<file path="src/rtl/serial_add_sequencer_pkg.sv">
//==============================================================================
//  Module   : serial_add_pkg
//  Purpose  : Shared state encoding and default width for the bit-serial
//             adder sequencer and its full-adder slice.
//  Revision : 1.0 - initial release
//==============================================================================
`default_nettype none

package serial_add_pkg;

    // Default operand/sum width of the serial adder.
    localparam int DEFAULT_WIDTH = 64;

    // Sequencer state encoding.
    localparam logic [1:0] ST_IDLE = 2'd0;
    localparam logic [1:0] ST_RUN  = 2'd1;
    localparam logic [1:0] ST_DONE = 2'd2;

    typedef enum logic [1:0] {
        S_IDLE = ST_IDLE,
        S_RUN  = ST_RUN,
        S_DONE = ST_DONE
    } state_e;

endpackage : serial_add_pkg

`default_nettype wire

</file>
<file path="src/rtl/serial_add_sequencer_full_adder_bit.sv">
//==============================================================================
//  Module   : full_adder_bit
//  Purpose  : Combinational 1-bit full adder (sum and majority carry). Holds
//             no state; the carry flop lives in the sequencer.
//  Revision : 1.0 - initial release
//==============================================================================
`default_nettype none

module full_adder_bit (
    input  logic a,
    input  logic b,
    input  logic ci,
    output logic s,
    output logic co
);

    // Sum bit and majority carry of the three inputs.
    always_comb begin
        s  = a ^ b ^ ci;
        co = (a & b) | (a & ci) | (b & ci);
    end

endmodule : full_adder_bit

`default_nettype wire

</file>
<file path="src/rtl/serial_add_sequencer.sv">
//==============================================================================
//  Module   : serial_add_sequencer
//  Purpose  : Bit-serial adder controller. Adds two WIDTH-bit operands plus a
//             carry-in one bit per clock, LSB first, reusing a single carry
//             flop. Results are exposed through a start/busy/done handshake
//             and held until the next accepted start.
//  Revision : 1.0 - initial release
//==============================================================================
`default_nettype none

module serial_add_sequencer
    import serial_add_pkg::*;
#(
    parameter int WIDTH = DEFAULT_WIDTH,
    parameter int CNT_W = $clog2(WIDTH)
) (
    input  logic             clk,
    input  logic             reset,
    input  logic             start,
    input  logic [WIDTH-1:0] a,
    input  logic [WIDTH-1:0] b,
    input  logic             cin,
    output logic             busy,
    output logic             done,
    output logic [WIDTH-1:0] sum,
    output logic             cout,
    output logic             overflow
);

    // Counter value at which the MSB is being added.
    localparam logic [CNT_W-1:0] C_LAST_BIT = CNT_W'(WIDTH - 1);

    state_e            r_state;
    logic [WIDTH-1:0]  r_a_sr;
    logic [WIDTH-1:0]  r_b_sr;
    logic [WIDTH-1:0]  r_sum_sr;
    logic              r_carry;
    logic [CNT_W-1:0]  r_cnt;

    logic              w_s;
    logic              w_maj;
    logic              w_msb_step;
    logic [WIDTH-1:0]  w_sum_next;

    // The single shared full-adder slice, fed from the operand LSBs.
    full_adder_bit u_full_adder_bit (
        .a  (r_a_sr[0]),
        .b  (r_b_sr[0]),
        .ci (r_carry),
        .s  (w_s),
        .co (w_maj)
    );

    // MSB-step detection and the internal sum shift value for this edge.
    always_comb begin
        w_msb_step = (r_cnt == C_LAST_BIT);
        w_sum_next = {w_s, r_sum_sr[WIDTH-1:1]};
    end

    // Sequencer FSM: operand capture, bit-serial add, result publish.
    always_ff @(posedge clk) begin
        if (reset) begin
            r_state  <= S_IDLE;
            r_a_sr   <= '0;
            r_b_sr   <= '0;
            r_sum_sr <= '0;
            r_carry  <= 1'b0;
            r_cnt    <= '0;
            busy     <= 1'b0;
            done     <= 1'b0;
            sum      <= '0;
            cout     <= 1'b0;
            overflow <= 1'b0;
        end else begin
            case (r_state)
                S_IDLE: begin
                    done <= 1'b0;
                    if (start) begin
                        r_a_sr  <= a;
                        r_b_sr  <= b;
                        r_carry <= cin;
                        r_cnt   <= '0;
                        busy    <= 1'b1;
                        r_state <= S_RUN;
                    end
                end

                S_RUN: begin
                    // One full-add per edge; operands drain toward bit 0
                    // while the sum fills in from the top.
                    r_carry  <= w_maj;
                    r_a_sr   <= {1'b0, r_a_sr[WIDTH-1:1]};
                    r_b_sr   <= {1'b0, r_b_sr[WIDTH-1:1]};
                    r_sum_sr <= w_sum_next;
                    if (w_msb_step) begin
                        // The visible result changes only here, so the
                        // previous answer stays stable throughout RUN.
                        sum      <= w_sum_next;
                        cout     <= w_maj;
                        overflow <= r_carry ^ w_maj;
                        done     <= 1'b1;
                        r_cnt    <= '0;
                        r_state  <= S_DONE;
                    end else begin
                        r_cnt <= r_cnt + CNT_W'(1);
                    end
                end

                S_DONE: begin
                    done    <= 1'b0;
                    busy    <= 1'b0;
                    r_state <= S_IDLE;
                end

                default: begin
                    done    <= 1'b0;
                    busy    <= 1'b0;
                    r_state <= S_IDLE;
                end
            endcase
        end
    end

endmodule : serial_add_sequencer

`default_nettype wire

</file>
<file path="config.mk">
export PLATFORM = asap7
export DESIGN_NAME = serial_add_sequencer
export DESIGN_NICKNAME = d
export VERILOG_FILES = /design/src/rtl/serial_add_sequencer_pkg.sv /design/src/rtl/serial_add_sequencer_full_adder_bit.sv /design/src/rtl/serial_add_sequencer.sv
export SDC_FILE = /design/constraint.sdc
export NUM_CORES = 1
export LEC_CHECK = 0
export BUFFER_PORTS_ARGS = -buffer_cell BUFx4_ASAP7_75t_R
export CAP_MARGIN = 5
export CORE_ASPECT_RATIO = 1.5
export CORE_MARGIN = 3
export CORE_UTILIZATION = 40
export CORNER = BC
export DETAILED_ROUTE_END_ITERATION = 6
export PLACE_DENSITY = 0.74
export SETUP_SLACK_MARGIN = 50.0
export SLEW_MARGIN = 0
export SYNTH_ARGS = -nofsm -noshare
export SYNTH_HDL_FRONTEND = slang
export SYNTH_HIERARCHICAL = 1
export SYNTH_MINIMUM_KEEP_SIZE = 0
export SYNTH_SLANG_ARGS = --single-unit
</file>
<file path="constraint.sdc">
# times in ps, capacitances in fF
create_clock -name clk -period 190 [get_ports clk]
set_input_delay 19 -clock clk [delete_from_list [all_inputs] [get_ports clk]]
set_output_delay 19 -clock clk [all_outputs]
set_load 5 [all_outputs]
</file>
==> flow_summary.yaml, run 1 <==
run_status:
  status: "finished, violations left"
  failed_checks: "negative setup slack"
cells_and_area:
  diodes: 0
  fill_cells: 1665
  nets: 1977
  area_growth_pct: 47.6
  fin_util_pct: 60.3
  drive_above_1_share_pct: 57.8
route:
  wirelength_m2_um: 1640
  routedWlPerCell_um: 2.48
  dr.pass1.iters: 4
  drtIter0Drc: 369
  dr_wl_m4_um: 637
  num_vias: 14284
  drtAntennaViolNets: 0
  route.m3.wl_um: 2590
  wl_um: 5050
  drc_errors: 0
  via_per_inst: 7.01
sta:
  timing.final.crit_period_ps: 201
  hold_viol: 0
  finClkSkew_ps: 6.24
  worst_slew_pin_slew_ps: 100
  rsz0062_at_grt: "yes"
  fmax_ghz: 4.98
  fin_hold_ws_ps: 1.19
  drv_slew: 0
  min_period_over_period_pct: 106
  setup_slack_ps: -10.6
  finalSetupViolations: 62
  relSlewSlack_pct: 68.7
clock_network:
  cts_made_buffers: 15
  cts_tree: "built"
  ctsHtreeMaxLevel: 1
  path_clk_slew_ps: 19
  clock_path_buffers: 3
  numClockSinks: 268
  root_buffer: "BUFx8"
  clock_latency_ps: 66
floorplan:
  fp-row-count: 93
  die_h_um: 31.6
  boundaryPins: 200
  dieArea_um2: 728
  core_um2: 427
  start_util_pct: 40.9
  die_w_um: 23.1
worst_setup_path:
  worstPathRequired_ps: 249
  cp-end-kind: "flip-flop"
  startpoint_type: "flip-flop"
  critPathArrivalTime_ps: 259
  path_max_fanout: 14
  crit_type: "reg2reg"
logic_synthesis:
  ys_seq_area_share_pct: 44.8
  syn_avg_cell_area_um2: 0.143
  ys_top_cells_by_area: "DFFHQNx1 45%, AOI221x1 15%, NAND2x1 9.6%"
  async_reset_ff_share_pct: 0
  synth_common_cells: "268 x DFFHQNx1, 192 x NAND2x1, 146 x INVx1, 131 x OA211x2, 131 x OA21x2"
  synth_flop_cell: "DFFHQNx1"
  synth_largest_area_cell: "DFFHQNx1"
  yosysMostFrequentCell: "DFFHQNx1"
  syn_area_um2: 175
  netlist_instances: 1219
  synth.ff_latch_count: 268
  synth_top_area_share_pct: 44.8
  synth_fp_nets: 1352
  yosysWarnings: 33
  synth_cell_types: 25
placed_design:
  place_congestion: 0.537
  io_buffers: 199
  place_hpwl_um: 2770
pwr:
  p_leak_nw: 179
  vdd_drop_max_mv: 7.53
  power_density_nw_per_um2: 19400
global_routing:
  grt.total_usage_pct: 7.31
  grt_pass1_vias: 12883
  grt_max_degree: 73
  gr-total-overflow: 0
  grt_first_pass_wirelength_um: 7030
run:
  maxCapViolations: 0
hold_path:
  hold_class: "in2reg"
## routing by layer
metal / GRT usage, % / vias to the layer above / part of all wire (%)
M1: - / 5516 / -
M2: 14.6 / 7800 / 32
M3: 15.1 / 869 / 51
M4: 3.91 / 99 / 13
M5: 1.90 / 0 / 3.7
M6: 0 / 0 / 0
M7: 0 / - / 0
## power breakdown
part | internal, mW | total, mW | leakage, nW | switching, mW
Combinational | 0.641 | 1.11 | 130 | 0.472
Clock | 0.755 | 1.52 | 5.26 | 0.761
Sequential | 2.28 | 2.36 | 43.5 | 0.0777
Total | 3.68 | 4.99 | 179 | 1.31
## worst max-delay path, cell delays in order, from the launching register on
cell and delay, ps:
DFFHQNx1 39, OR4x1 31, OR5x2 39, BUFx12f 18, BUFx4 33, OA211x2 24
## cell usage in the layout, fill, tap and decap left out, types with 2 or more instances in the layout
cell type,Yosys,final
BUFx4f,0,13
AND3x1,5,4
AO22x2,0,2
INVx3,2,2
DFFHQNx1,268,267
INVx1,146,139
BUFx8,0,4
NAND2x1,192,161
OR4x1,2,2
NOR2x1,5,4
OA21x2,131,134
INVx2,0,6
OA211x2,131,131
BUFx16f,0,14
BUFx12f,0,52
AND2x2,5,4
BUFx4,0,134
OR3x1,6,6
BUFx3,12,104
BUFx6f,2,126
NAND2x2,1,32
AOI221x1,126,126
BUFx2,108,300
AO21x1,67,67
## registers in the layout (all words and copies together) (netlist names)
| name | flops |
|---|---|
| r_state | 2 |
| r_carry | 1 |
| cout | 1 |
| sum | 64 |
| busy | 1 |
| r_a_sr | 64 |
| done | 1 |
| overflow | 1 |
| r_cnt | 6 |
| r_sum_sr | 63 |
| r_b_sr | 64 |
## final timing paths
check              from  slack [ps]         end  depth (start not counted)
max            r_cnt[3]         -11     sum[27]                          5
max reg2reg    r_cnt[3]         -11     sum[27]                          5
min reg2reg  r_a_sr[44]          42  r_a_sr[44]                          1
min               b[34]           1  r_b_sr[34]                          5
## cell families after synthesis
kind of cell,count (synthesis),share of synthesized area (%)
AND/OR/NAND/NOR,220,11.2
AO/OA/AOI/OAI,459,34.8
flip-flops,268,44.8
adder cells (fa/ha/maj),1,0.117
XOR/XNOR,1,0.0919
buffers and inverters,270,9.02
## cell type report
type / instances / area, um^2 / share of cell area, %
multi-input combinational: 684 / 83.0 / 32.2
inverter: 148 / 6.66 / 2.59
tap: 186 / 5.42 / 2.11
sequential: 268 / 78.2 / 30.3
clock buffer: 22 / 5.18 / 2.01
clock inverter: 2 / 0.481 / 0.187
timing repair buffer: 727 / 78.6 / 30.5
## per-stage QoR
stage	setup TNS, ps	cells	setup slack [ps]	total power, mW	area, um^2
2_1_floorplan	-454	1219	-12.3	3.03	180
3_3_place_gp	-505	1550	-11.9	3.17	201
3_5_place_dp	-467	1550	-11.1	3.17	201
4_1_cts	-110	1918	-4.86	4.89	238
5_1_grt	-632	2037	-12.6	5.09	258
6_report	-332	2037	-10.6	4.99	258
## timing repair
item / in CTS / in global routing
hold buffers: 289 / 8
hold endpoints to repair: 135 / 8
gates resized for setup: 142 / 228
setup endpoints to repair: 334 / 335
cloned: 35 / 23
pin swaps: 47 / 36
setup buffers: 20 / 88
No activity file was read; power rests on OpenSTA's default activity.
==> inputs of run 2 (changes only) <==
Settings changed: BUFFER_PORTS_ARGS -buffer_cell BUFx4_ASAP7_75t_R to -buffer_cell BUFx2_ASAP7_75t_R.
==> flow_summary.yaml, run 2 (synthesis results as in run 1) <==
global_routing:
  use_m2_pct: 15.8
  busiest_layer: "M3"
  grt_pass1_vias: 13557
  grt.total_usage_pct: 8.06
  gr-total-overflow: 0
  grt_max_degree: 58
  use_m4_pct: 3.75
  use_m3_pct: 17.1
  grt_first_pass_wirelength_um: 7610
cells_and_area:
  nets: 2055
  finalInstanceArea_um2: 259
  reg.largest.list: "r_a_sr x64, r_b_sr x64, sum x64"
  finalNonFillerCells: 2116
  fin_util_pct: 60.7
  area_growth_pct: 48.6
  ff_latch_area_um2: 78.1
  diodes: 0
  multi_input_area_um2: 82.7
  mostFrequentLayoutCell: "BUFx2"
  fill_cells: 1614
  final_cell_mix: "506 x BUFx2, 268 x DFFHQNx1, 162 x NAND2x1"
  drive_above_1_share_pct: 59.3
placed_design:
  place_hpwl_um: 2730
  place_area_um2: 195
  place_congestion: 0.533
  pre_cts_ws_ps: -8.00
  io_buffers: 199
  placed_cells: 1548
sta:
  drv_slew: 0
  finClkSkew_ps: 5.60
  worst_slew_pin_slew_ps: 151
  finalSetupViolations: 86
  rsz0062_at_grt: "yes"
  hold_viol: 0
  setup_slack_ps: -9.64
  fmax_ghz: 5.01
  min_period_over_period_pct: 105
  timing.final.crit_period_ps: 200
  fin_hold_ws_ps: 0.537
  relSlewSlack_pct: 52.7
run_status:
  failed_checks: "negative setup slack"
  status: "finished, violations left"
pwr:
  p_leak_nw: 174
  power_density_nw_per_um2: 20100
  vdd_drop_max_mv: 8.98
worst_setup_path:
  startpoint_type: "flip-flop"
  crit_type: "reg2reg"
  slowest_stage: "OR5x2"
  regToRegStartpoint: "r_cnt[3]"
  critPathArrivalTime_ps: 253
  rr_worst_depth: 6
  r2r_end: "sum[50]"
  path_cells: "OR4x1 > OR5x2 > BUFx6f > BUFx6f > NAND2x1 > OA211x2"
  cpPeakStageDelay_ps: 42
  cp-end-kind: "flip-flop"
  worstPathRequired_ps: 244
  path_max_fanout: 22
  crit_path_frequent_cell: "BUFx6f"
  rrSetupSlack_ps: -10
floorplan:
  dieArea_um2: 728
  fp-row-count: 93
  die_w_um: 23.1
  boundaryPins: 200
  start_util_pct: 40.9
  core_um2: 427
  die_h_um: 31.6
clock_network:
  numClockSinks: 268
  cts_made_buffers: 14
  ctsHtreeMaxLevel: 1
  path_clk_slew_ps: 15
  cts_tree: "built"
  root_buffer: "BUFx8"
  clock_path_buffers: 3
  clock_latency_ps: 63
hold_path:
  min_from: "a[58]"
  hold_end: "r_a_sr[58]"
  hold_class: "in2reg"
  hold_depth: 5
route:
  drtAntennaViolNets: 0
  routedWlPerCell_um: 2.56
  num_vias: 14994
  drtIter0Drc: 340
  drc_errors: 0
  via_per_inst: 7.09
  wl_um: 5420
  dr.pass1.iters: 4
run:
  maxCapViolations: 0
-- run 2: cell count changes in the layout (fill, tap and decap cells not counted), sizes merged --
cell,change
BUF,+81
OA21,-1
INV,-1
-- run 2: cell type report --
type                       count  area share, %
timing repair buffer         807           30.8
sequential                   268           30.1
inverter                     148           2.57
clock buffer                  23           2.37
multi-input combinational    683           31.9
tap                          186           2.09
clock inverter                 1          0.124
-- run 2: how the worst max path moves through the flow --
stage,from,endpoint,depth (start not counted)
2_1_floorplan,r_cnt[1],sum[29],7
3_3_place_gp,r_cnt[2],overflow,5
3_5_place_dp,r_cnt[2],overflow,5
4_1_cts,r_cnt[3],sum[35],6
5_1_grt,r_cnt[3],sum[40],6
6_report,r_cnt[3],sum[50],6
-- run 2: layer usage --
| metal | vias up | routed length (um) |
|---|---|---|
| M7 | - | 0 |
| M6 | 0 | 0 |
| M5 | 0 | 233 |
| M4 | 114 | 727 |
| M3 | 1062 | 2740 |
| M2 | 8147 | 1720 |
| M1 | 5671 | - |
-- run 2: stage by stage --
stage                     TNS [ps]  power [mW]
after floorplan               -454        3.03
after global placement        -180        3.13
after detailed placement      -223        3.14
after CTS                     -149        5.12
after global routing          -745        5.31
final                         -400        5.22
-- run 2: critical path, delay by kind of cell (launching register included) --
family	cells	cell delay (ps)
compound gates	1	20
buf+inv	2	39
flops	1	40
simple gates	3	84
-- run 2: power breakdown --
part	switching (mW)	internal, mW	total, mW
combinational	0.511	0.682	1.19
clock	0.761	0.908	1.67
sequential	0.0795	2.28	2.36
-- run 2: timing repair --
item,in CTS,in global routing
hold endpoints to repair,132,40
setup buffers,34,68
gates cloned,57,12
setup endpoints to repair,335,336
pin swaps,18,14
resized for setup,226,129
hold buffers,333,40
==> inputs of run 3 (changes only) <==
Settings changed: BUFFER_PORTS_ARGS -buffer_cell BUFx2_ASAP7_75t_R to -buffer_cell BUFx3_ASAP7_75t_R, CORE_MARGIN 3 to default, RECOVER_POWER from default to 50.
==> flow_summary.yaml, run 3 (synthesis results as in run 1) <==
sta:
  relSlewSlack_pct: 50.8
  worst_slew_pin_slew_ps: 157
  rsz0062_at_grt: "yes"
  finalSetupViolations: 10
  finClkSkew_ps: 6.68
  timing.final.crit_period_ps: 192
  fmax_ghz: 5.21
  drv_slew: 0
  setup_slack_ps: -1.91
  min_period_over_period_pct: 101
  hold_viol: 0
global_routing:
  grt_pass1_vias: 13807
  grt_first_pass_wirelength_um: 7200
  grt_max_degree: 58
  gr-total-overflow: 0
  grt.total_usage_pct: 10.4
route:
  num_vias: 15070
  drc_errors: 0
  drtIter0Drc: 396
  dr.pass1.iters: 4
  routedWlPerCell_um: 2.34
  wl_um: 5010
  drtAntennaViolNets: 0
  via_per_inst: 7.03
cells_and_area:
  area_growth_pct: 53.0
  reg.largest.list: "r_a_sr x64, r_b_sr x64, sum x64"
  fin_util_pct: 61.8
  mostFrequentLayoutCell: "BUFx2"
  nets: 2082
  final_cell_mix: "438 x BUFx2, 266 x DFFHQNx1, 220 x BUFx3"
  diodes: 0
  drive_above_1_share_pct: 61.2
worst_setup_path:
  path_max_fanout: 16
  regToRegStartpoint: "r_cnt[3]"
  worstPathRequired_ps: 244
  crit_type: "reg2reg"
  startpoint_type: "flip-flop"
  critPathArrivalTime_ps: 246
  cp-end-kind: "flip-flop"
  cp-endpoint: "sum[4]"
  rr_worst_depth: 6
  r2r_end: "sum[4]"
  startpoint: "r_cnt[3]"
  rrSetupSlack_ps: -2
hold_path:
  hold_class: "in2reg"
placed_design:
  place_congestion: 0.543
  place_hpwl_um: 2380
  io_buffers: 199
floorplan:
  dieArea_um2: 526
  die_w_um: 19.1
  fp-row-count: 94
  die_h_um: 27.6
  core_um2: 432
  boundaryPins: 200
  start_util_pct: 40.4
pwr:
  p_leak_nw: 185
  power_density_nw_per_um2: 19900
  p_total_mw: 5.32
  vdd_drop_max_mv: 7.95
clock_network:
  clock_latency_ps: 64
  cts_made_buffers: 15
  clock_path_buffers: 3
  cts_tree: "built"
  numClockSinks: 268
  path_clk_slew_ps: 15
  ctsHtreeMaxLevel: 1
  root_buffer: "BUFx8"
run_status:
  failed_checks: "negative setup slack"
  status: "finished, violations left"
run:
  maxCapViolations: 0
-- run 3: cell types whose count changed in the layout (fill, tap and decap cells not counted), sizes merged --
cell	before	now
INV	148	150
NAND2	193	194
OA21	133	131
BUF	830	856
-- run 3: critical path: stages (launching register included) --
cell and delay (ps):
DFFHQNx1 39, OR4x1 31, OR5x2 38, BUFx6f 19
BUFx6f 20, NAND2x1 10, OA211x2 20
-- run 3: power breakdown --
part | switching (mW) | internal (mW) | total (mW) | leakage, nW
logic | 0.519 | 0.729 | 1.25 | 135
clock network | 0.782 | 0.927 | 1.71 | 6.38
registers | 0.0798 | 2.28 | 2.36 | 43.5
-- run 3: stage by stage --
step	setup slack [ps]	cell area [um^2]	std cells	hold WS, ps	TNS, ps
global placement	-1.90	199	1552	36.9	-14.3
floorplan	-12.3	180	1219	23.6	-454
finish	-1.91	267	2145	0.485	-7.18
CTS	0.566	252	2018	-4.34	0
detailed placement	-4.50	199	1552	37.2	-86.8
global route	-6.27	267	2145	-1.93	-157
-- run 3: cell type report --
type,count,area [um^2]
sequential,268,78.2
clock buffer,22,6.14
inverter,148,6.60
timing repair buffer,834,85.6
multi-input combinational,682,84.5
clock inverter,3,0.510
tap,188,5.48
fill,1699,165
-- run 3: timing repair --
item                                    CTS  global route
endpoints found under the setup margin  336           336
hold buffers                            337            35
pin swaps                                37            19
setup buffers                            43            81
endpoints found under the hold margin   130            36
cloned                                   61            11
gates resized for setup                 226            93
-- run 3: worst min-delay path by stage --
stage	from	end	slack [ps]	cells after the start
after floorplan	b[10]	r_b_sr[10]	24	2
after global placement	b[12]	r_b_sr[12]	37	3
after detailed placement	b[28]	r_b_sr[28]	37	3
after CTS	b[39]	r_b_sr[39]	-4	5
after global routing	b[46]	r_b_sr[46]	-2	5
final	b[46]	r_b_sr[46]	0.5	5
-- run 3: layer usage --
metal / wire [um] / up-vias / global-route usage [%] / share of wire, %
M4: 505 / 128 / 2.85 / 10
M5: 123 / 0 / 1.98 / 2.5
M2: 1700 / 8242 / 22.3 / 34
M6: 0 / 0 / 0 / 0
M3: 2690 / 978 / 23.1 / 54
M7: 0 / - / 0 / 0
M1: - / 5722 / - / -
